This run uses the ASAP7 PDK with modified .lib files. The gates' delay, capacitance and power values were changed, so the results differ from those of the original ASAP7. The other PDK files (.lef, .gds, wire RC) are unchanged.

===== src/rtl/flicker_pkg.sv =====
// Shared types and constants for the flicker byte transmitter.
//   state_e      : transmitter FSM states (IDLE, WAIT_ACK)
//   level_width  : width of a FIFO occupancy count able to hold 0..depth
//   DEF_*        : default data width and FIFO depth used by the modules
package flicker_pkg;

  typedef enum logic [0:0] {
    IDLE     = 1'b0,
    WAIT_ACK = 1'b1
  } state_e;

  localparam int unsigned DEF_DATA_WIDTH = 32'd8;
  localparam int unsigned DEF_FIFO_DEPTH = 32'd4;

  // Occupancy needs one bit more than the address so "full" is representable.
  function automatic int unsigned level_width(input int unsigned depth);
    return $clog2(depth) + 32'd1;
  endfunction

endpackage


===== src/rtl/flicker_fifo.sv =====
// Synchronous single-clock FIFO with wrap-bit pointers.
// Ports:
//   clk, reset_i      : clock, synchronous active-high reset
//   push_i, wdata_i   : write request and data (ignored while full)
//   pop_i, rdata_o    : read request and head-of-queue data (ignored while empty)
//   level_o           : registered occupancy
//   level_next_o      : occupancy after the coming edge
//   ready_o           : registered "not full"
//   empty_o           : registered "empty"
module flicker_fifo
  import flicker_pkg::*;
#(
  parameter int unsigned pDATA_WIDTH = DEF_DATA_WIDTH,
  parameter int unsigned pFIFO_DEPTH = DEF_FIFO_DEPTH
) (
  input  logic                                   clk,
  input  logic                                   reset_i,
  input  logic                                   push_i,
  input  logic [pDATA_WIDTH-1:0]                 wdata_i,
  input  logic                                   pop_i,
  output logic [pDATA_WIDTH-1:0]                 rdata_o,
  output logic [level_width(pFIFO_DEPTH)-1:0]    level_o,
  output logic [level_width(pFIFO_DEPTH)-1:0]    level_next_o,
  output logic                                   ready_o,
  output logic                                   empty_o
);

  localparam int unsigned AW = $clog2(pFIFO_DEPTH);
  localparam int unsigned LW = level_width(pFIFO_DEPTH);

  logic [pDATA_WIDTH-1:0] mem_q [pFIFO_DEPTH];
  logic [pDATA_WIDTH-1:0] mem_d [pFIFO_DEPTH];
  logic [LW-1:0]          wr_ptr_q, wr_ptr_d;
  logic [LW-1:0]          rd_ptr_q, rd_ptr_d;
  logic [LW-1:0]          level_q, level_d;
  logic                   ready_q, ready_d;
  logic                   empty_q, empty_d;
  logic                   push_ok_s, pop_ok_s;

  // Pointer, storage and status next-state computation.
  always_comb begin
    push_ok_s = push_i & ready_q;
    pop_ok_s  = pop_i & ~empty_q;
    mem_d     = mem_q;
    if (push_ok_s) begin
      mem_d[wr_ptr_q[AW-1:0]] = wdata_i;
      wr_ptr_d                = wr_ptr_q + 1'b1;
    end else begin
      wr_ptr_d = wr_ptr_q;
    end
    if (pop_ok_s) begin
      rd_ptr_d = rd_ptr_q + 1'b1;
    end else begin
      rd_ptr_d = rd_ptr_q;
    end
    // Wrap bits make the difference the true occupancy, including full.
    level_d = wr_ptr_d - rd_ptr_d;
    ready_d = (level_d != LW'(pFIFO_DEPTH));
    empty_d = (level_d == '0);
  end

  // FIFO state registers; reset empties the queue and clears storage.
  always_ff @(posedge clk) begin
    if (reset_i) begin
      for (int i = 0; i < int'(pFIFO_DEPTH); i++) begin
        mem_q[i] <= '0;
      end
      wr_ptr_q <= '0;
      rd_ptr_q <= '0;
      level_q  <= '0;
      ready_q  <= 1'b1;
      empty_q  <= 1'b1;
    end else begin
      mem_q    <= mem_d;
      wr_ptr_q <= wr_ptr_d;
      rd_ptr_q <= rd_ptr_d;
      level_q  <= level_d;
      ready_q  <= ready_d;
      empty_q  <= empty_d;
    end
  end

  assign rdata_o      = mem_q[rd_ptr_q[AW-1:0]];
  assign level_o      = level_q;
  assign level_next_o = level_d;
  assign ready_o      = ready_q;
  assign empty_o      = empty_q;

endmodule


===== src/rtl/flicker_byte_tx.sv =====
// Transmit side of the toggle ("flicker") byte handshake.
// Bytes from a valid/ready source are queued, presented one at a time on
// data_o, announced by toggling write_flicker_o, and held until the peer
// mirrors the toggle on read_flicker_i.
// Ports:
//   clk, reset_i                  : clock, synchronous active-high reset
//   s_data_i, s_valid_i, s_ready_o: byte source handshake
//   data_o, write_flicker_o       : byte and toggle presented to the peer
//   read_flicker_i                : peer acknowledge toggle (synchronised)
//   level_o, busy_o               : queue occupancy, activity indication
//   timeout_o, error_o, clear_i   : sticky status flags and their clear
module flicker_byte_tx
  import flicker_pkg::*;
#(
  parameter int unsigned pDATA_WIDTH  = DEF_DATA_WIDTH,
  parameter int unsigned pFIFO_DEPTH  = DEF_FIFO_DEPTH,
  parameter int unsigned pSYNC_STAGES = 32'd2,
  parameter int unsigned pTIMEOUT     = 32'd0
) (
  input  logic                                clk,
  input  logic                                reset_i,
  input  logic [pDATA_WIDTH-1:0]              s_data_i,
  input  logic                                s_valid_i,
  output logic                                s_ready_o,
  output logic [pDATA_WIDTH-1:0]              data_o,
  output logic                                write_flicker_o,
  input  logic                                read_flicker_i,
  output logic [level_width(pFIFO_DEPTH)-1:0] level_o,
  output logic                                busy_o,
  output logic                                timeout_o,
  output logic                                error_o,
  input  logic                                clear_i
);

  localparam int unsigned   LW        = level_width(pFIFO_DEPTH);
  localparam int unsigned   CW        = (pTIMEOUT > 32'd0) ? $clog2(pTIMEOUT + 32'd1) : 32'd1;
  localparam logic [CW-1:0] TMO_LIMIT = CW'(pTIMEOUT);
  localparam bit            TMO_EN    = (pTIMEOUT != 32'd0);

  state_e                 state_q, state_d;
  logic [pDATA_WIDTH-1:0] data_q, data_d;
  logic                   wf_q, wf_d;
  logic                   rd_prev_q, rd_prev_d;
  logic [CW-1:0]          tmo_cnt_q, tmo_cnt_d;
  logic                   tmo_q, tmo_d;
  logic                   err_q, err_d;
  logic                   busy_q, busy_d;

  logic                   rd_s;
  logic                   flags_eq_s;
  logic                   launch_s;
  logic                   push_s;
  logic                   pop_s;
  logic                   tmo_hit_s;
  logic                   err_set_s;
  logic [pDATA_WIDTH-1:0] fifo_rdata_s;
  logic [LW-1:0]          fifo_level_s;
  logic [LW-1:0]          fifo_level_next_s;
  logic                   fifo_ready_s;
  logic                   fifo_empty_s;

  // Peer read flag: either used directly (same-domain peer) or via a flop chain.
  if (pSYNC_STAGES == 32'd0) begin : g_nosync
    assign rd_s = read_flicker_i;
  end else begin : g_sync
    logic [pSYNC_STAGES-1:0] sync_q, sync_d;

    // Shift the peer flag one stage further along the chain.
    always_comb begin
      sync_d    = sync_q << 1'b1;
      sync_d[0] = read_flicker_i;
    end

    // Synchroniser flops.
    always_ff @(posedge clk) begin
      if (reset_i) begin
        sync_q <= '0;
      end else begin
        sync_q <= sync_d;
      end
    end

    assign rd_s = sync_q[pSYNC_STAGES-1];
  end

  flicker_fifo #(
    .pDATA_WIDTH (pDATA_WIDTH),
    .pFIFO_DEPTH (pFIFO_DEPTH)
  ) u_fifo (
    .clk          (clk),
    .reset_i      (reset_i),
    .push_i       (push_s),
    .wdata_i      (s_data_i),
    .pop_i        (pop_s),
    .rdata_o      (fifo_rdata_s),
    .level_o      (fifo_level_s),
    .level_next_o (fifo_level_next_s),
    .ready_o      (fifo_ready_s),
    .empty_o      (fifo_empty_s)
  );

  assign push_s = s_valid_i & fifo_ready_s;
  // Equal flags mean nothing is in flight: in WAIT_ACK this is the ack,
  // in IDLE it is the precondition for starting a new byte.
  assign flags_eq_s = (rd_s == wf_q);
  assign launch_s   = flags_eq_s & ~fifo_empty_s;

  // FSM state register.
  always_ff @(posedge clk) begin
    if (reset_i) begin
      state_q <= IDLE;
    end else begin
      state_q <= state_d;
    end
  end

  // FSM next-state logic.
  always_comb begin
    state_d = state_q;
    case (state_q)
      IDLE: begin
        if (launch_s) state_d = WAIT_ACK;
        else          state_d = IDLE;
      end
      WAIT_ACK: begin
        if (flags_eq_s && fifo_empty_s) state_d = IDLE;
        else                            state_d = WAIT_ACK;
      end
      default: state_d = IDLE;
    endcase
  end

  // FSM outputs: pop the head into the data register and toggle on launch.
  always_comb begin
    pop_s = 1'b0;
    case (state_q)
      IDLE: begin
        if (launch_s) pop_s = 1'b1;
        else          pop_s = 1'b0;
      end
      WAIT_ACK: begin
        if (launch_s) pop_s = 1'b1;
        else          pop_s = 1'b0;
      end
      default: pop_s = 1'b0;
    endcase
    if (pop_s) begin
      data_d = fifo_rdata_s;
      wf_d   = ~wf_q;
    end else begin
      data_d = data_q;
      wf_d   = wf_q;
    end
  end

  // Timeout counter, sticky flags and busy indication.
  always_comb begin
    tmo_cnt_d = '0;
    tmo_hit_s = 1'b0;
    rd_prev_d = rd_s;
    // Count only while waiting for an ack; saturate at the limit so the
    // flag fires once and a clear is not immediately undone.
    if ((state_q == WAIT_ACK) && !flags_eq_s) begin
      if (tmo_cnt_q != TMO_LIMIT) tmo_cnt_d = tmo_cnt_q + 1'b1;
      else                        tmo_cnt_d = tmo_cnt_q;
      tmo_hit_s = TMO_EN && (tmo_cnt_q != TMO_LIMIT) && (tmo_cnt_d == TMO_LIMIT);
    end else begin
      tmo_cnt_d = '0;
      tmo_hit_s = 1'b0;
    end

    // In IDLE the peer must sit still and agree with our flag.
    err_set_s = (state_q == IDLE) && ((rd_s != rd_prev_q) || !flags_eq_s);

    if (tmo_hit_s)    tmo_d = 1'b1;
    else if (clear_i) tmo_d = 1'b0;
    else              tmo_d = tmo_q;

    if (err_set_s)    err_d = 1'b1;
    else if (clear_i) err_d = 1'b0;
    else              err_d = err_q;

    busy_d = (state_d == WAIT_ACK) || (fifo_level_next_s != '0);
  end

  // Datapath and status registers.
  always_ff @(posedge clk) begin
    if (reset_i) begin
      data_q    <= '0;
      wf_q      <= 1'b0;
      rd_prev_q <= 1'b0;
      tmo_cnt_q <= '0;
      tmo_q     <= 1'b0;
      err_q     <= 1'b0;
      busy_q    <= 1'b0;
    end else begin
      data_q    <= data_d;
      wf_q      <= wf_d;
      rd_prev_q <= rd_prev_d;
      tmo_cnt_q <= tmo_cnt_d;
      tmo_q     <= tmo_d;
      err_q     <= err_d;
      busy_q    <= busy_d;
    end
  end

  assign s_ready_o       = fifo_ready_s;
  assign data_o          = data_q;
  assign write_flicker_o = wf_q;
  assign level_o         = fifo_level_s;
  assign busy_o          = busy_q;
  assign timeout_o       = tmo_q;
  assign error_o         = err_q;

endmodule

===== config.mk =====
export PLATFORM = asap7
export DESIGN_NAME = flicker_byte_tx
export DESIGN_NICKNAME = d
export VERILOG_FILES = /design/src/rtl/flicker_pkg.sv /design/src/rtl/flicker_fifo.sv /design/src/rtl/flicker_byte_tx.sv
export SDC_FILE = /design/constraint.sdc
export NUM_CORES = 1
export LEC_CHECK = 0
export BUFFER_PORTS_ARGS = -buffer_cell BUFx2_ASAP7_75t_R
export CORE_ASPECT_RATIO = 1.1
export CORE_UTILIZATION = 55
export CORNER = TC
export DETAILED_ROUTE_END_ITERATION = 12
export PLACE_DENSITY = 0.83
export SETUP_SLACK_MARGIN = 50.0
export SYNTH_ARGS = -nofsm -noshare
export SYNTH_HDL_FRONTEND = slang
export SYNTH_SLANG_ARGS = --single-unit
export TC_NLDM_LIB_FILES = /design/modified/asap7sc7p5t_AO_RVT_TT_nldm_211120.lib /design/modified/asap7sc7p5t_INVBUF_RVT_TT_nldm_220122.lib /design/modified/asap7sc7p5t_OA_RVT_TT_nldm_211120.lib /design/modified/asap7sc7p5t_SIMPLE_RVT_TT_nldm_211120.lib /design/modified/asap7sc7p5t_SEQ_RVT_TT_nldm_220123.lib

===== constraint.sdc =====
# times in ps, capacitances in fF
create_clock -name clk -period 295 [get_ports clk]
set_clock_uncertainty 10 [all_clocks]
set_input_delay 44.25 -clock clk [delete_from_list [all_inputs] [get_ports clk]]
set_output_delay 44.25 -clock clk [all_outputs]
set_load 5 [all_outputs]

===== asap7_excerpts/config.mk =====
# Some lines of asap7/config.mk
# The design's config.mk overrides what is set with ?=.
export DONT_USE_CELLS          = *x1p*_ASAP7* *xp*_ASAP7*
export DONT_USE_CELLS          += SDF* ICG*
export IO_PLACER_H             ?= M4
export IO_PLACER_V             ?= M5
export MIN_ROUTING_LAYER       ?= M2
export MIN_CLK_ROUTING_LAYER   ?= M4
export MAX_ROUTING_LAYER       ?= M7

===== asap7_excerpts/tech.lef =====
# Some lines of asap7/lef/asap7_tech_1x_201209.lef
LAYER M2
  TYPE ROUTING ;
  DIRECTION HORIZONTAL ;
  WIDTH 0.018 ;
  PITCH 0.045 0.036 ;
END M2
LAYER M3
  TYPE ROUTING ;
  DIRECTION VERTICAL ;
  PITCH 0.036 ;
  WIDTH 0.018 ;
END M3
LAYER M4
  TYPE ROUTING ;
  DIRECTION HORIZONTAL ;
  PITCH 0.048 ;
  WIDTH 0.024 ;
END M4
LAYER M5
  TYPE ROUTING ;
  DIRECTION VERTICAL ;
  PITCH 0.048 ;
  WIDTH 0.024 ;
END M5
LAYER M6
  TYPE ROUTING ;
  DIRECTION HORIZONTAL ;
  PITCH 0.064 ;
  WIDTH 0.032 ;
END M6
LAYER M7
  TYPE ROUTING ;
  DIRECTION VERTICAL ;
  PITCH 0.064 ;
  WIDTH 0.032 ;
  TYPE ROUTING ;
  DIRECTION VERTICAL ;
END M7
# Some lines of asap7/lef/asap7sc7p5t_28_R_1x_220121a.lef
SITE asap7sc7p5t
  CLASS CORE ;
  SIZE 0.054 BY 0.270 ;
END asap7sc7p5t

===== asap7_excerpts/setRC.tcl =====
# Some lines of asap7/setRC.tcl
# Resistance in kohm and capacitance in fF, per um of wire. Final timing uses extracted values instead.
set_layer_rc -layer M2 -resistance 4.62311E-02 -capacitance 1.84542E-01
set_layer_rc -layer M3 -resistance 3.63251E-02 -capacitance 1.53955E-01
set_layer_rc -layer M4 -resistance 2.03083E-02 -capacitance 1.89434E-01
set_layer_rc -layer M5 -resistance 1.93005E-02 -capacitance 1.71593E-01
set_layer_rc -layer M6 -resistance 1.18619E-02 -capacitance 1.76146E-01
set_layer_rc -layer M7 -resistance 1.25311E-02 -capacitance 1.47030E-01
set_wire_rc -signal -resistance 3.23151E-02 -capacitance 1.73323E-01
set_wire_rc -clock -resistance 5.13971E-02 -capacitance 1.44549E-01

===== asap7_excerpts/modified/cells.lib =====
/* modified .lib: these are not the original PDK's values */
/* An excerpt, not the whole library; the values are the modified ones that the flow read. Cells:
   for some kinds of gate, the type with the most total area after synthesis of the first run. Some
   cells of the worst setup path after synthesis of the first run are included. Delay tables are
   given for some arcs of that path, cut to the rows and columns near its slews and loads. Of an
   arc's conditions, only those that set its delay on the path are kept. Further tables are
   examples, with their first few index points only. All files have the units and conditions of the
   first. Everything else is left out. */
/* /design/modified/asap7sc7p5t_AO_RVT_TT_nldm_211120.lib (modified) */
library (asap7sc7p5t_AO_RVT_TT_nldm_211120) {
  delay_model : table_lookup;
  capacitive_load_unit (1,ff);
  leakage_power_unit : "1pW";
  time_unit : "1ps";
  voltage_unit : "1V";
  nom_voltage : 0.7;
  lu_table_template (delay_template_7x7_x1) {
    variable_1 : input_net_transition;
    variable_2 : total_output_net_capacitance;
  }
  cell (AO21x1_ASAP7_75t_R) {
    area : 0.08748;
    leakage_power () {
      value : 86.1464;
    }
    pin (Y) {
      direction : output;
      function : "(A1 * A2) + (B)";
      max_capacitance : 46.08;
    }
    pin (A1) {
      direction : input;
      capacitance : 0.511543;
    }
    pin (A2) {
      direction : input;
      capacitance : 0.524418;
    }
    pin (B) {
      direction : input;
      capacitance : 0.525078;
    }
  }
  cell (AO21x2_ASAP7_75t_R) {
    area : 0.10206;
    pin (Y) {
      direction : output;
      function : "(A1 * A2) + (B)";
      max_capacitance : 92.16;
      timing () {
        related_pin : "A1";
        timing_sense : positive_unate;
        timing_type : combinational;
        cell_fall (delay_template_7x7_x1) {
          index_1 ("20, 40, 80");
          index_2 ("1.44, 2.88");
          values ( \
            "31.8808, 35.7006", \
            "38.6822, 42.526", \
            "49.037, 53.0806" \
          );
        }
      }
    }
    pin (A1) {
      direction : input;
      capacitance : 0.511832;
    }
    pin (A2) {
      direction : input;
      capacitance : 0.526056;
    }
    pin (B) {
      direction : input;
      capacitance : 0.52665;
    }
  }
  cell (AO32x1_ASAP7_75t_R) {
    area : 0.11664;
    pin (Y) {
      direction : output;
      function : "(A1 * A2 * A3) + (B1 * B2)";
      max_capacitance : 46.08;
      timing () {
        related_pin : "A3";
        timing_sense : positive_unate;
        timing_type : combinational;
        when : "(A1 * A2 * B1 * !B2)";
        cell_fall (delay_template_7x7_x1) {
          index_1 ("5, 10, 20");
          index_2 ("1.44, 2.88");
          values ( \
            "36.6282, 42.8739", \
            "38.1619, 44.4674", \
            "41.1038, 47.4309" \
          );
        }
      }
    }
    pin (A1) {
      direction : input;
      capacitance : 0.462207;
    }
    pin (A2) {
      direction : input;
      capacitance : 0.383522;
    }
    pin (A3) {
      direction : input;
      capacitance : 0.428101;
    }
    pin (B1) {
      direction : input;
      capacitance : 0.407607;
    }
    pin (B2) {
      direction : input;
      capacitance : 0.369042;
    }
  }
}
/* /design/modified/asap7sc7p5t_INVBUF_RVT_TT_nldm_220122.lib (modified) */
library (asap7sc7p5t_INVBUF_RVT_TT_nldm_211120) {
  lu_table_template (delay_template_7x7_x1) {
    variable_1 : input_net_transition;
    variable_2 : total_output_net_capacitance;
  }
  cell (BUFx2_ASAP7_75t_R) {
    area : 0.0729;
    leakage_power () {
      value : 96.8625;
    }
    pin (Y) {
      direction : output;
      function : "A";
      max_capacitance : 92.16;
      timing () {
        related_pin : "A";
        timing_sense : positive_unate;
        timing_type : combinational;
        cell_rise (delay_template_7x7_x1) {
          index_1 ("5, 10, 20");
          index_2 ("1.44, 2.88, 5.76");
          values ( \
            "12.1688, 14.5512, 18.8445", \
            "13.4461, 15.7785, 20.1504", \
            "15.7675, 18.1156, 22.3899" \
          );
        }
      }
    }
    pin (A) {
      direction : input;
      capacitance : 0.45948;
    }
  }
  cell (INVx1_ASAP7_75t_R) {
    area : 0.04374;
    leakage_power () {
      value : 38.8807;
    }
    pin (Y) {
      direction : output;
      function : "!A";
      max_capacitance : 46.08;
    }
    pin (A) {
      direction : input;
      capacitance : 0.613729;
    }
  }
  cell (INVx2_ASAP7_75t_R) {
    area : 0.05832;
    pin (Y) {
      direction : output;
      function : "!A";
      max_capacitance : 92.16;
      timing () {
        related_pin : "A";
        timing_sense : negative_unate;
        timing_type : combinational;
        cell_fall (delay_template_7x7_x1) {
          index_1 ("5, 10, 20");
          index_2 ("1.44, 2.88");
          values ( \
            "4.5795, 6.49729", \
            "5.84778, 7.8715", \
            "7.67607, 10.3819" \
          );
        }
      }
    }
    pin (A) {
      direction : input;
      capacitance : 1.18088;
    }
  }
}
/* /design/modified/asap7sc7p5t_OA_RVT_TT_nldm_211120.lib (modified) */
library (asap7sc7p5t_OA_RVT_TT_nldm_211120) {
  lu_table_template (delay_template_7x7_x1) {
    variable_1 : input_net_transition;
    variable_2 : total_output_net_capacitance;
  }
  power_lut_template (power_template_7x7_x1) {
    variable_1 : input_transition_time;
    variable_2 : total_output_net_capacitance;
  }
  cell (OA211x2_ASAP7_75t_R) {
    area : 0.11664;
    leakage_power () {
      value : 98.2365;
    }
    pin (Y) {
      direction : output;
      function : "(A1 * B * C) + (A2 * B * C)";
      max_capacitance : 92.16;
      timing () {
        related_pin : "A1";
        timing_sense : positive_unate;
        timing_type : combinational;
        cell_rise (delay_template_7x7_x1) {
          index_1 ("5, 10, 20");
          index_2 ("1.44, 2.88");
          values ( \
            "20.0579, 23.25", \
            "21.1322, 24.3283", \
            "23.492, 26.6766" \
          );
        }
      }
      internal_power () {
        related_pin : "C";
        when : "(!A1 * A2 * B)";
        rise_power (power_template_7x7_x1) {
          index_1 ("5, 10");
          index_2 ("1.44, 2.88");
          values ( \
            "0.237186, 0.244977", \
            "0.234702, 0.242668" \
          );
        }
      }
    }
    pin (A1) {
      direction : input;
      capacitance : 0.624758;
    }
    pin (A2) {
      direction : input;
      capacitance : 0.661642;
    }
    pin (B) {
      direction : input;
      capacitance : 0.504079;
    }
    pin (C) {
      direction : input;
      capacitance : 0.517701;
    }
  }
}
/* /design/modified/asap7sc7p5t_SIMPLE_RVT_TT_nldm_211120.lib (modified) */
library (asap7sc7p5t_SIMPLE_RVT_TT_nldm_211120) {
  lu_table_template (delay_template_7x7_x1) {
    variable_1 : input_net_transition;
    variable_2 : total_output_net_capacitance;
  }
  power_lut_template (power_template_7x7_x1) {
    variable_1 : input_transition_time;
    variable_2 : total_output_net_capacitance;
  }
  cell (AND3x1_ASAP7_75t_R) {
    area : 0.08748;
    leakage_power () {
      value : 123.935;
    }
    pin (Y) {
      direction : output;
      function : "(A * B * C)";
      max_capacitance : 46.08;
      timing () {
        related_pin : "A";
        timing_sense : positive_unate;
        timing_type : combinational;
        cell_rise (delay_template_7x7_x1) {
          index_1 ("5, 10");
          index_2 ("0.72, 1.44");
          values ( \
            "15.5513, 18.2368", \
            "16.4713, 19.1904" \
          );
        }
      }
    }
    pin (A) {
      direction : input;
      capacitance : 0.743091;
    }
    pin (B) {
      direction : input;
      capacitance : 0.696799;
    }
    pin (C) {
      direction : input;
      capacitance : 0.695885;
    }
  }
  cell (FAx1_ASAP7_75t_R) {
    area : 0.20412;
    leakage_power () {
      value : 193.092;
    }
    pin (CON) {
      direction : output;
      function : "(!A * !B) + (!A * !CI) + (!B * !CI)";
      max_capacitance : 46.08;
      timing () {
        related_pin : "A";
        timing_sense : negative_unate;
        timing_type : combinational;
        cell_rise (delay_template_7x7_x1) {
          index_1 ("5, 10");
          index_2 ("0.72, 1.44, 2.88");
          values ( \
            "12.8233, 16.585, 24.0672", \
            "13.8915, 17.6891, 25.1621" \
          );
        }
      }
    }
    pin (SN) {
      direction : output;
      function : "(A * B * !CI) + (A * !B * CI) + (!A * B * CI) + (!A * !B * !CI)";
      max_capacitance : 46.08;
    }
    pin (A) {
      direction : input;
      capacitance : 1.66253;
    }
    pin (B) {
      direction : input;
      capacitance : 1.81701;
    }
    pin (CI) {
      direction : input;
      capacitance : 1.35996;
    }
  }
  cell (NAND2x1_ASAP7_75t_R) {
    area : 0.08748;
    leakage_power () {
      value : 82.112;
    }
    pin (Y) {
      direction : output;
      function : "(!A) + (!B)";
      max_capacitance : 46.08;
      internal_power () {
        related_pin : "B";
        rise_power (power_template_7x7_x1) {
          index_1 ("5, 10");
          index_2 ("0.72, 1.44, 2.88");
          values ( \
            "0.304415, 0.316525, 0.326332", \
            "0.292439, 0.301927, 0.312901" \
          );
        }
      }
    }
    pin (A) {
      direction : input;
      capacitance : 0.980281;
    }
    pin (B) {
      direction : input;
      capacitance : 0.980428;
    }
  }
  cell (NAND2x2_ASAP7_75t_R) {
    area : 0.1458;
    pin (Y) {
      direction : output;
      function : "(!A) + (!B)";
      max_capacitance : 92.16;
      timing () {
        related_pin : "A";
        timing_sense : negative_unate;
        timing_type : combinational;
        cell_rise (delay_template_7x7_x1) {
          index_1 ("20, 40");
          index_2 ("1.44, 2.88, 5.76");
          values ( \
            "12.0475, 14.3913, 18.8926", \
            "16.3166, 19.4682, 24.7063" \
          );
        }
      }
    }
    pin (A) {
      direction : input;
      capacitance : 1.90283;
    }
    pin (B) {
      direction : input;
      capacitance : 2.01912;
    }
  }
  cell (NOR2x1_ASAP7_75t_R) {
    area : 0.08748;
    leakage_power () {
      value : 102.578;
    }
    pin (Y) {
      direction : output;
      function : "(!A * !B)";
      max_capacitance : 46.08;
      timing () {
        related_pin : "A";
        timing_sense : negative_unate;
        timing_type : combinational;
        cell_rise (delay_template_7x7_x1) {
          index_1 ("5, 10");
          index_2 ("0.72, 1.44");
          values ( \
            "8.26157, 10.759", \
            "9.60001, 12.1172" \
          );
        }
      }
    }
    pin (A) {
      direction : input;
      capacitance : 1.20163;
    }
    pin (B) {
      direction : input;
      capacitance : 1.22062;
    }
  }
  cell (OR3x1_ASAP7_75t_R) {
    area : 0.08748;
    leakage_power () {
      value : 63.2234;
    }
    pin (Y) {
      direction : output;
      function : "(A) + (B) + (C)";
      max_capacitance : 46.08;
    }
    pin (A) {
      direction : input;
      capacitance : 0.550103;
    }
    pin (B) {
      direction : input;
      capacitance : 0.514348;
    }
    pin (C) {
      direction : input;
      capacitance : 0.514614;
    }
  }
  cell (OR4x1_ASAP7_75t_R) {
    area : 0.10206;
    pin (Y) {
      direction : output;
      function : "(A) + (B) + (C) + (D)";
      max_capacitance : 46.08;
      timing () {
        related_pin : "D";
        timing_sense : positive_unate;
        timing_type : combinational;
        cell_fall (delay_template_7x7_x1) {
          index_1 ("5, 10");
          index_2 ("1.44, 2.88, 5.76");
          values ( \
            "39.9299, 46.3968, 57.2244", \
            "40.9079, 47.3739, 58.2051" \
          );
        }
      }
    }
    pin (A) {
      direction : input;
      capacitance : 0.554443;
    }
    pin (B) {
      direction : input;
      capacitance : 0.513225;
    }
    pin (C) {
      direction : input;
      capacitance : 0.509433;
    }
    pin (D) {
      direction : input;
      capacitance : 0.527526;
    }
  }
  cell (TIELOx1_ASAP7_75t_R) {
    area : 0.04374;
    leakage_power () {
      value : 1.02647;
    }
    pin (L) {
      direction : output;
      function : "0";
    }
  }
  cell (XNOR2x2_ASAP7_75t_R) {
    area : 0.16038;
    leakage_power () {
      value : 219.979;
    }
    pin (Y) {
      direction : output;
      function : "(A * B) + (!A * !B)";
      max_capacitance : 92.16;
      timing () {
        related_pin : "B";
        timing_sense : negative_unate;
        timing_type : combinational;
        when : "!A";
        cell_fall (delay_template_7x7_x1) {
          index_1 ("10, 20");
          index_2 ("1.44, 2.88, 5.76");
          values ( \
            "30.2711, 33.3486, 38.4032", \
            "32.5025, 35.6005, 40.6484" \
          );
        }
      }
    }
    pin (A) {
      direction : input;
      capacitance : 1.18664;
    }
    pin (B) {
      direction : input;
      capacitance : 1.14722;
    }
  }
}
/* /design/modified/asap7sc7p5t_SEQ_RVT_TT_nldm_220123.lib (modified) */
library (asap7sc7p5t_SEQ_RVT_TT_nldm_220123) {
  lu_table_template (delay_template_7x7) {
    variable_1 : input_net_transition;
    variable_2 : total_output_net_capacitance;
  }
  power_lut_template (passive_power_template_7x1) {
    variable_1 : input_transition_time;
  }
  cell (DFFHQNx1_ASAP7_75t_R) {
    area : 0.2916;
    leakage_power () {
      value : 250.413;
    }
    pin (QN) {
      direction : output;
      function : "IQN";
      max_capacitance : 46.08;
      timing () {
        related_pin : "CLK";
        timing_sense : non_unate;
        timing_type : rising_edge;
        cell_rise (delay_template_7x7) {
          index_1 ("5, 10, 20");
          index_2 ("0.72, 1.44");
          values ( \
            "29.5379, 32.6079", \
            "30.6251, 33.6985", \
            "32.6778, 35.7521" \
          );
        }
      }
    }
    pin (CLK) {
      direction : input;
      capacitance : 0.469989;
      internal_power () {
        when : "(!D * !QN)";
        fall_power (passive_power_template_7x1) {
          index_1 ("5, 10");
          values ( \
            "0.728773, 0.724414" \
          );
        }
      }
    }
    pin (D) {
      direction : input;
      capacitance : 0.553234;
    }
    ff (IQN,IQNN) {
      clocked_on : "CLK";
      next_state : "!D";
    }
  }
}

(results with the modified .lib)
# == The excerpt's cells in the synthesized netlist of the first run ==
# synth_cell_usage
cell,n,area_um2
DFFHQNx1,58,16.913
OA211x2,51,5.949
NAND2x1,53,4.636
BUFx2,23,1.677
INVx1,36,1.575
AND3x1,11,0.962
OR3x1,9,0.787
AO21x1,8,0.700
NOR2x1,8,0.700
XNOR2x2,4,0.642
AO21x2,3,0.306
OR4x1,3,0.306
NAND2x2,2,0.292
FAx1,1,0.204
AO32x1,1,0.117
INVx2,1,0.058
TIELOx1,1,0.044
types not in the excerpt (12),26,2.974
all cells,299,38.841

# == Worst setup path after synthesis of the first run, arc by arc ==
# Ideal clock, no wire load.
# synth_launch
kind,input port to flip-flop
input_arrival_ps,44.2
# synth_path_arcs
cell,pins,edges,in_slew_ps,fanout,output_load_fF,arc_delay_ps
INVx2,A -> Y,rise -> fall,0.0,3,1.58,3.5
OR4x1,D -> Y,fall -> fall,4.5,3,4.06,50.7
NAND2x2,A -> Y,fall -> rise,35.6,2,2.96,18.5
XNOR2x2,B -> Y,rise -> fall,19.7,1,0.42,30.3
AO32x1,A3 -> Y,fall -> fall,7.3,3,2.47,41.8
AO21x2,A1 -> Y,fall -> fall,25.5,1,0.55,31.4
# synth_capture
arrival_time_ps,220.4
required_ps,281.2
slack_ps,60.8

(results with the modified .lib)
==> impl_metrics.yaml, run 1 <==
status:
  status: "finished clean"
clock_network:
  cts_tree: "done"
  holdBufCountCts: 0
  cts.sinks: 58
  clkTransAtPathRegs_ps: 19
  cts.path.max_buffers: 2
  cts-root-buf: "BUFx2"
  clk-insertion-delay-late_ps: 39
  htree_levels: 3
  cts_buffers: 9
run:
  maxCapViolations: 0
logic_synthesis:
  synth.distinct_cells: 29
  yosysTopAreaCell: "DFFHQNx1"
  synth-seq-cells: 58
  synth_warnings: 1
  synthTopCellsByArea: "DFFHQNx1, OA211x2, NAND2x1"
  ys_seq_area_share_pct: 43.54
  synth.avg_cell_area_um2: 0.1299
  synth_area_um2: 38.84
  synth_nets: 313
  netlist_instances: 299
  synth_top_area_share_pct: 43.54
placed_design:
  gp_congestion: 0.5149
  dpl.hpwl_um: 436.8
  post_dp_cell_area_um2: 41.67
  io_buffer_count: 27
floorplan:
  rows: 32
  die_y_um: 10.81
  io_pins: 29
  dieArea_um2: 108.3
  fp.dieW_um: 10.01
  core_area_um2: 68.58
  start_util_pct: 56.63
critical_path:
  start_kind: "flip-flop"
  critPathMostFrequentCell: "XNOR2x1"
  worstReg2RegStart: "g_sync.sync_q[1]"
  crit_path_start: "g_sync.sync_q[1]"
  critPathCapture: "u_fifo.level_o[2]"
  cp_slowest_cell: "DFFHQNx2"
  path_cells: "XNOR2x1 -> BUFx3 -> AND4x1 -> XNOR2x2 -> XNOR2x1 -> XOR2x2 -> AND2x2"
  timing_worst_setup_path_type: "reg -> reg"
  r2r_setup_slack_ps: 54
  timing.rr.end: "u_fifo.level_o[2]"
  cp.arrival_ps: 262
  max_stage_delay_ps: 46
  end_kind: "flip-flop"
  worstPathMaxFanout: 6
  cp_data_required_time_ps: 316
  r2r_cells: 7
drt:
  wl_m3_um: 296
  final_antenna_net_count: 0
  routed_wl_um: 623
  viasPerCell: 6.547
  wl_m2_um: 249
  drcViolationCount: 0
  routedWlPerCell_um: 1.585
  drtIter0Drc: 106
  drtPass1Iterations: 4
  vias: 2573
  wl_m4_um: 62
  top_layer_used: "M5"
finish:
  fin_area_um2: 43.11
  drive_gt1_share_pct: 40.73
  fill_cells: 355
  n_antenna_cell: 0
  fin_nets: 338
  regArea_um2: 16.94
  multi_input_area_um2: 18.21
  areaGrowthSynthToFinish_pct: 11.00
power_and_ir_drop:
  p_per_area_mw_per_mm2: 17040
  ir_worst_vdd_uv: 3544
  leakagePower_uw: 0.03339
global_routing:
  grt_pass1_wl_mm: 1.062
  gr-total-overflow: 0
  first_global_vias: 2390
  grt_max_degree: 33
  gr-usage-all-layers_pct: 7.704
sta:
  setup_viol: 0
  post-route-period-util_pct: 81.56
  rsz0062_at_grt: "false"
  fmax_mhz: 4156
  final_hold_viol_count: 0
  tightest_slew_ps: 83.07
  slew_headroom_pct: 74.04
  finalCriticalPeriod_ps: 240.6
  fin_tns_setup_ps: 0
  slew_viol_final: 0
worst_hold_path:
  hp-class: "in -> reg"
-- power by group --
part	total (uW)	internal [uW]	switching, uW
Combinational	222	116	106
Sequential	364	346	17.6
Clock	149	72.1	76.9
Total	735	534	200
-- per-stage QoR --
step	total power [uW]	util, %	hold WS [ps]	setup WS, ps	instances
final	734.7	62.86	8.850	54.41	393
after global routing	753.1	62.86	5.672	50.52	393
after CTS	735.9	62.84	8.026	55.30	393
after detailed placement	595.1	60.76	24.47	41.00	376
after global placement	592.7	60.76	24.20	45.08	376
after floorplan	560.9	-	22.31	60.79	299
-- per-layer routing --
metal / GRT usage, % / vias up
M1: - / 1036
M2: 17.71 / 1374
M3: 14.91 / 143
M4: 2.389 / 20
M5: 2.524 / 0
M6: 0 / 0
M7: 0 / -
-- logic make-up after synthesis --
logic type	share of synthesized area [%]
fa+ha+maj	0.5255
xor+xnor	3.378
other cells	0.1126
simple gates	22.97
compound gates	20.01
flops	43.54
buf+inv	9.459
-- state kept, by name (all words and copies together) (netlist names), 2 cells and up --
signal	count
u_fifo.wr_ptr_q	3
g_sync.sync_q	2
u_fifo.mem_q	32
u_fifo.rd_ptr_q	3
data_o	8
u_fifo.level_o	3
-- worst max-delay path, delay by kind of cell, from the launching register on --
| family | cells | cell delay [ps] |
|---|---|---|
| simple gates | 2 | 37 |
| flops | 1 | 46 |
| xor+xnor | 4 | 119 |
| buf+inv | 1 | 20 |
-- synth_stat cells, drive strengths merged --
library cell   n
DFFHQN        58
NAND2         55
OA211         51
INV           38
BUF           25
AND3          11
AO21          11
AND2           9
OR3            9
NOR2           8
XNOR2          6
OA21           3
OR4            3
AND4           2
XOR2           2
AO22           1
AO32           1
AOI21          1
FA             1
NAND3          1
OAI22          1
OR2            1
TIELO          1
-- placed cells by master, fill, tap and decap left out, drive strengths merged --
| master | count |
|---|---|
| AND2 | 9 |
| BUF | 53 |
| AND4 | 2 |
| XOR2 | 2 |
| NAND3 | 1 |
| NOR2 | 8 |
| OA211 | 51 |
| FA | 1 |
| OR4 | 3 |
| AO22 | 1 |
| DFFHQN | 58 |
| XNOR2 | 6 |
| OA21 | 3 |
| AO21 | 11 |
| OR3 | 9 |
| AOI21 | 1 |
| INV | 40 |
| AO32 | 1 |
| OR2 | 1 |
| OAI22 | 1 |
| NAND2 | 55 |
| TIELO | 1 |
| AND3 | 11 |
-- layout make-up --
cell class,count,share of cell area (%)
clock buffer,14,2.807
clock inverter,2,0.2705
inverter,38,3.957
multi-input combinational,177,42.24
sequential,58,39.30
tap,64,4.329
tie,1,0.1015
timing repair buffer,39,7.000
-- how the worst min path moves through the flow --
| stage | start | end | cells past startpoint |
|---|---|---|---|
| after floorplan | g_sync.sync_q[0] | g_sync.sync_q[1] | 1 |
| after global placement | g_sync.sync_q[0] | g_sync.sync_q[1] | 1 |
| after detailed placement | g_sync.sync_q[0] | g_sync.sync_q[1] | 1 |
| after CTS | read_flicker_i | g_sync.sync_q[0] | 2 |
| after global routing | read_flicker_i | g_sync.sync_q[0] | 2 |
| final | read_flicker_i | g_sync.sync_q[0] | 2 |
-- timing repair --
action / CTS / global route
setup buffers: 1 / 0
setup endpoints to repair: 1 / 1
pin swaps: 1 / 0
resized for setup: 1 / 1
No activity file was read; power rests on OpenSTA's default activity.
==> run 2: changes to the inputs <==
--- a/config.mk
+++ b/config.mk
@@ -5,9 +5,10 @@
 export SDC_FILE = /design/constraint.sdc
 export NUM_CORES = 1
 export LEC_CHECK = 0
+export ABC_AREA = 1
 export BUFFER_PORTS_ARGS = -buffer_cell BUFx2_ASAP7_75t_R
 export CORE_ASPECT_RATIO = 1.1
-export CORE_UTILIZATION = 55
+export CORE_UTILIZATION = 53
 export CORNER = TC
 export DETAILED_ROUTE_END_ITERATION = 12
 export PLACE_DENSITY = 0.83
==> constraint.sdc (replaced) <==
# times in ps, capacitances in fF
create_clock -name clk -period 210 [get_ports clk]
set_clock_uncertainty 10 [all_clocks]
set_input_delay 31.5 -clock clk [delete_from_list [all_inputs] [get_ports clk]]
set_output_delay 31.5 -clock clk [all_outputs]
set_load 5 [all_outputs]
(results with the modified .lib)
==> impl_metrics.yaml, run 2 <==
logic_synthesis:
  synth.distinct_cells: 21
  synth.most_common_cell: "DFFHQNx1"
  synth_area_um2: 39.37
  synth-seq-cells: 58
  ys_seq_area_share_pct: 42.96
  synth_nets: 313
  yosysTopAreaCell: "DFFHQNx1"
  async_reset_ff_share_pct: 0
  synthTopCellsByArea: "DFFHQNx1, NAND2x1, OA211x2"
  synth_top_area_share_pct: 42.96
  synth.avg_cell_area_um2: 0.1317
  synthFlopType: "DFFHQNx1"
  synthTopCellsByCount: "DFFHQNx1, NAND2x1, AO21x1"
  synth_warnings: 1
  netlist_instances: 299
critical_path:
  end_kind: "flip-flop"
  timing.rr.end: "u_fifo.level_o[2]"
  worstPathMaxFanout: 3
  cp_data_required_time_ps: 233
  r2r_cells: 8
  start_kind: "flip-flop"
  timing_worst_setup_path_type: "reg -> reg"
  worstReg2RegStart: "write_flicker_o"
  crit_path_start: "write_flicker_o"
  cp.arrival_ps: 216
  critPathCapture: "u_fifo.level_o[2]"
  r2r_setup_slack_ps: 17
global_routing:
  gr-usage-all-layers_pct: 8.031
  grt_max_degree: 29
  gr-total-overflow: 0
  first_global_vias: 2495
  grt_pass1_wl_mm: 1.130
floorplan:
  start_util_pct: 54.18
  rows: 33
  io_pins: 29
  fp.dieW_um: 10.22
  die_y_um: 11.04
  core_area_um2: 72.65
  dieArea_um2: 112.8
clock_network:
  cts-root-buf: "BUFx2"
  cts.path.max_buffers: 2
  clk-insertion-delay-late_ps: 40
  htree_levels: 3
  cts.sinks: 58
  cts_buffers: 9
  cts_tree: "done"
  clkTransAtPathRegs_ps: 22
power_and_ir_drop:
  p_per_area_mw_per_mm2: 22340
  ir_worst_vdd_uv: 4984
  power.total_uw: 1074
  leakagePower_uw: 0.03935
sta:
  fmax_mhz: 5181
  rsz0062_at_grt: "true"
  final_hold_viol_count: 0
  slew_headroom_pct: 77.17
  tightest_slew_ps: 73.07
  finalCriticalPeriod_ps: 193.0
  slew_viol_final: 0
  post-route-period-util_pct: 91.90
  fin_tns_setup_ps: 0
  setup_viol: 0
run:
  maxCapViolations: 0
finish:
  drive_gt1_share_pct: 43.21
  final-instance-count-excl-fill: 427
  mostFrequentLayoutCells: "DFFHQNx1, NAND2x1, AO21x1"
  utilization_pct: 66.21
  layout_commonest_cell: "DFFHQNx1"
  fin_nets: 370
  top_register: "u_fifo.mem_q"
  areaGrowthSynthToFinish_pct: 22.19
  largest_reg_flops: 32
  n_antenna_cell: 0
placed_design:
  io_buffer_count: 27
  dpl.cell_count: 389
  dpl.hpwl_um: 458.9
  gp_congestion: 0.5474
drt:
  drcViolationCount: 0
  vias: 2719
  viasPerCell: 6.368
  drtPass1Iterations: 2
  drtIter0Drc: 44
  routed_wl_um: 707
  routedWlPerCell_um: 1.656
  final_antenna_net_count: 0
worst_hold_path:
  hp-class: "in -> reg"
status:
  status: "finished clean"
[run 2: changes by cell type after synthesis, sizes merged, moves of 7 or more]
cell and change:
AO21 +30, OA211 -19, OAI21 +8, NAND3 +7
OR3 -9
[run 2: repair_timing]
item | 4_1_cts | 5_1_grt
hold endpoints to repair | 1 | 0
pin swaps | 11 | 5
hold buffers | 1 | 0
cloned | 2 | 0
setup endpoints to repair | 43 | 45
resized for setup | 21 | 9
setup buffers | 13 | 6
[run 2: worst min-delay path by stage]
| stage | from | end | slack (ps) | cells past startpoint |
|---|---|---|---|---|
| 2_1_floorplan | g_sync.sync_q[0] | g_sync.sync_q[1] | 22 | 1 |
| 3_3_place_gp | g_sync.sync_q[0] | g_sync.sync_q[1] | 25 | 1 |
| 3_5_place_dp | g_sync.sync_q[0] | g_sync.sync_q[1] | 26 | 1 |
| 4_1_cts | reset_i | rd_prev_q | 2 | 2 |
| 5_1_grt | reset_i | rd_prev_q | 2 | 2 |
| 6_report | reset_i | rd_prev_q | 4 | 2 |
[run 2: logic make-up after synthesis]
| logic type | after synthesis | synth area share [%] |
|---|---|---|
| buf+inv | 51 | 7.444 |
| other cells | 1 | 0.1111 |
| xor+xnor | 8 | 3.259 |
| compound gates | 85 | 22.00 |
| simple gates | 95 | 23.70 |
| flops | 58 | 42.96 |
| fa+ha+maj | 1 | 0.5185 |
[run 2: worst max-delay path, stage by stage (launching register included)]
cell and delay (ps):
DFFHQNx1 41, XOR2x2 34, OAI21x1 11, NAND3x1 15, INVx1 12, FAx1 22
INVx1 13, NAND3x1 10, AND3x1 18
[run 2: cell type report]
class,instances,area (um2)
Multi-Input combinational cell,189,20.09
Timing Repair Buffer,65,6.313
Clock buffer,11,0.8748
Tie cell,1,0.04374
Tap cell,66,1.925
Sequential cell,58,16.93
Clock inverter,5,0.3499
Fill cell,356,24.55
Inverter,32,1.575
[run 2: where the power goes]
part | switching [uW] | internal, uW
clock network | 119 | 78.7
logic | 176 | 192
registers | 22.8 | 486
[run 2: metrics by stage]
| step | hold WS, ps | setup WS, ps | area (um2) |
|---|---|---|---|
| 5_1_grt | 1.556 | 13.26 | 48.10 |
| 2_1_floorplan | 22.36 | 9.201 | 40.07 |
| 6_report | 4.139 | 17.00 | 48.10 |
| 4_1_cts | 2.086 | 16.94 | 46.98 |
| 3_3_place_gp | 24.51 | 13.05 | 43.46 |
| 3_5_place_dp | 25.62 | 9.461 | 43.46 |
[run 2: layer usage]
| metal | wire (um) | vias up | GRT usage [%] |
|---|---|---|---|
| M3 | 370 | 144 | 16.60 |
| M2 | 253 | 1451 | 17.13 |
| M5 | 21 | 0 | 3.190 |
| M1 | - | 1100 | - |
| M7 | 0 | - | 0 |
| M4 | 62 | 24 | 2.148 |
| M6 | 0 | 0 | 0 |
==> run 3: changes to the inputs <==
--- a/config.mk
+++ b/config.mk
@@ -8,10 +8,10 @@
 export ABC_AREA = 1
 export BUFFER_PORTS_ARGS = -buffer_cell BUFx2_ASAP7_75t_R
 export CORE_ASPECT_RATIO = 1.1
-export CORE_UTILIZATION = 53
+export CORE_UTILIZATION = 45
 export CORNER = TC
 export DETAILED_ROUTE_END_ITERATION = 12
-export PLACE_DENSITY = 0.83
+export PLACE_DENSITY = 0.74
 export SETUP_SLACK_MARGIN = 50.0
 export SYNTH_ARGS = -nofsm -noshare
 export SYNTH_HDL_FRONTEND = slang
(results with the modified .lib)
==> impl_metrics.yaml, run 3 (synthesis gave the netlist of run 2 again) <==
placed_design:
  gp_congestion: 0.5148
  post_dp_cell_area_um2: 43.81
  dpl.hpwl_um: 449.8
  io_buffer_count: 27
drt:
  wl_m4_um: 60
  vias: 2706
  viasPerCell: 6.178
  drtIter0Drc: 68
  drcViolationCount: 0
  final_antenna_net_count: 0
  wl_m3_um: 361
  drtPass1Iterations: 4
  wl_m2_um: 280
  routed_wl_um: 725
  routedWlPerCell_um: 1.655
critical_path:
  max_stage_delay_ps: 43
  cp_data_required_time_ps: 234
  path_cells: "XNOR2x2 -> BUFx3 -> NAND3x2 -> NAND2x1 -> NAND2x1 -> NAND2x1 -> NAND2x1 -> OAI21x1 -> NAND2x2"
  start_kind: "flip-flop"
  crit_family: "simple AND/OR/NAND/NOR gates"
  cp_slowest_cell: "XNOR2x2"
  end_kind: "flip-flop"
  cp.arrival_ps: 216
  timing_worst_setup_path_type: "reg -> reg"
  critPathMostFrequentCell: "NAND2x1"
  critPathBufInv: 1
  worstPathMaxFanout: 5
clock_network:
  cts.sinks: 58
  cts.path.max_buffers: 2
  cts_tree: "done"
  cts-root-buf: "BUFx2"
  htree_levels: 3
  cts_buffers: 9
  clk-insertion-delay-late_ps: 41
  clkTransAtPathRegs_ps: 22
floorplan:
  start_util_pct: 45.73
  rows: 36
  dieArea_um2: 128.9
  core_area_um2: 86.08
  die_y_um: 11.81
  io_pins: 29
  fp.dieW_um: 10.92
sta:
  tightest_slew_ps: 65.00
  post-route-period-util_pct: 91.63
  finalCriticalPeriod_ps: 192.4
  rsz0062_at_grt: "true"
  final_hold_viol_count: 0
  fmax_mhz: 5197
  slew_headroom_pct: 79.69
  slew_viol_final: 0
  holdWs_ps: 3.437
  setup_viol: 0
  fin_tns_setup_ps: 0
finish:
  mostFrequentLayoutCells: "DFFHQNx1, AO21x1, BUFx2"
  fin_nets: 375
  largest_reg_flops: 32
  top_register: "u_fifo.mem_q"
  layout_commonest_cell: "DFFHQNx1"
  fill_cells: 422
  fin_area_um2: 49.69
  areaGrowthSynthToFinish_pct: 26.22
  drive_gt1_share_pct: 47.27
  n_antenna_cell: 0
global_routing:
  grt_max_degree: 47
  gr-total-overflow: 0
  first_global_vias: 2558
  gr-usage-all-layers_pct: 7.203
  grt_pass1_wl_mm: 1.177
status:
  status: "finished clean"
run:
  maxCapViolations: 0
power_and_ir_drop:
  p_per_area_mw_per_mm2: 22110
  leakagePower_uw: 0.04139
  ir_worst_vdd_uv: 6787
worst_hold_path:
  hp-class: "in -> reg"
## run 3: power by group
| group | leakage (uW) | internal [uW] | switching, uW |
|---|---|---|---|
| logic | 0.0263 | 209 | 179 |
| registers | 0.0142 | 486 | 26.5 |
| clock network | 0.000882 | 78.2 | 121 |
## run 3: per-stage QoR
stage               power [uW]  std cells  utilization (%)  setup WS [ps]
global route              1127        438            57.72          11.42
finish                    1099        438            57.72          17.58
floorplan                791.1        299                -          9.201
CTS                       1078        432            55.74          17.24
detailed placement       843.3        397            50.90          9.774
global placement         842.0        397            50.90          11.60
## run 3: repair_timing
action,CTS,global route
setup buffers,15,6
hold buffers,1,0
cloned,3,0
endpoints found under the setup margin,39,49
pin swaps,38,42
endpoints found under the hold margin,1,0
resized for setup,34,21
## run 3: layout make-up
class / instances / area (um2) / area share (%)
tap: 72 / 2.100 / 4.225
sequential: 58 / 16.93 / 34.07
timing repair buffer: 70 / 7.057 / 14.20
clock inverter: 5 / 0.3353 / 0.6749
multi-input combinational: 189 / 20.72 / 41.70
clock buffer: 11 / 0.8894 / 1.790
inverter: 32 / 1.618 / 3.257
tie: 1 / 0.04374 / 0.08803
## run 3: path summary, 6_finish.rpt
kind | slack [ps] | end | depth (start not counted) | start
hold reg to reg | 24 | g_sync.sync_q[1] | 1 | g_sync.sync_q[0]
setup / recovery | 18 | busy_o | 9 | write_flicker_o
hold / removal | 3 | error_o | 3 | clear_i
setup reg to reg | 18 | busy_o | 9 | write_flicker_o
## run 3: worst register-to-register path: stages, from the launching register on
cell,delay [ps]
DFFHQNx1,42
XNOR2x2,44
BUFx3,19
NAND3x2,10
NAND2x1,10
NAND2x1,9
NAND2x1,10
NAND2x1,10
OAI21x1,12
NAND2x2,10
## run 3: per-layer routing
metal	global-route usage (%)	vias to the layer above	share of wire (%)
M3	14.45	140	50
M2	15.82	1425	39
M7	0	-	0
M1	-	1111	-
M6	0	0	0
M5	2.504	0	3.2
M4	2.427	30	8.3
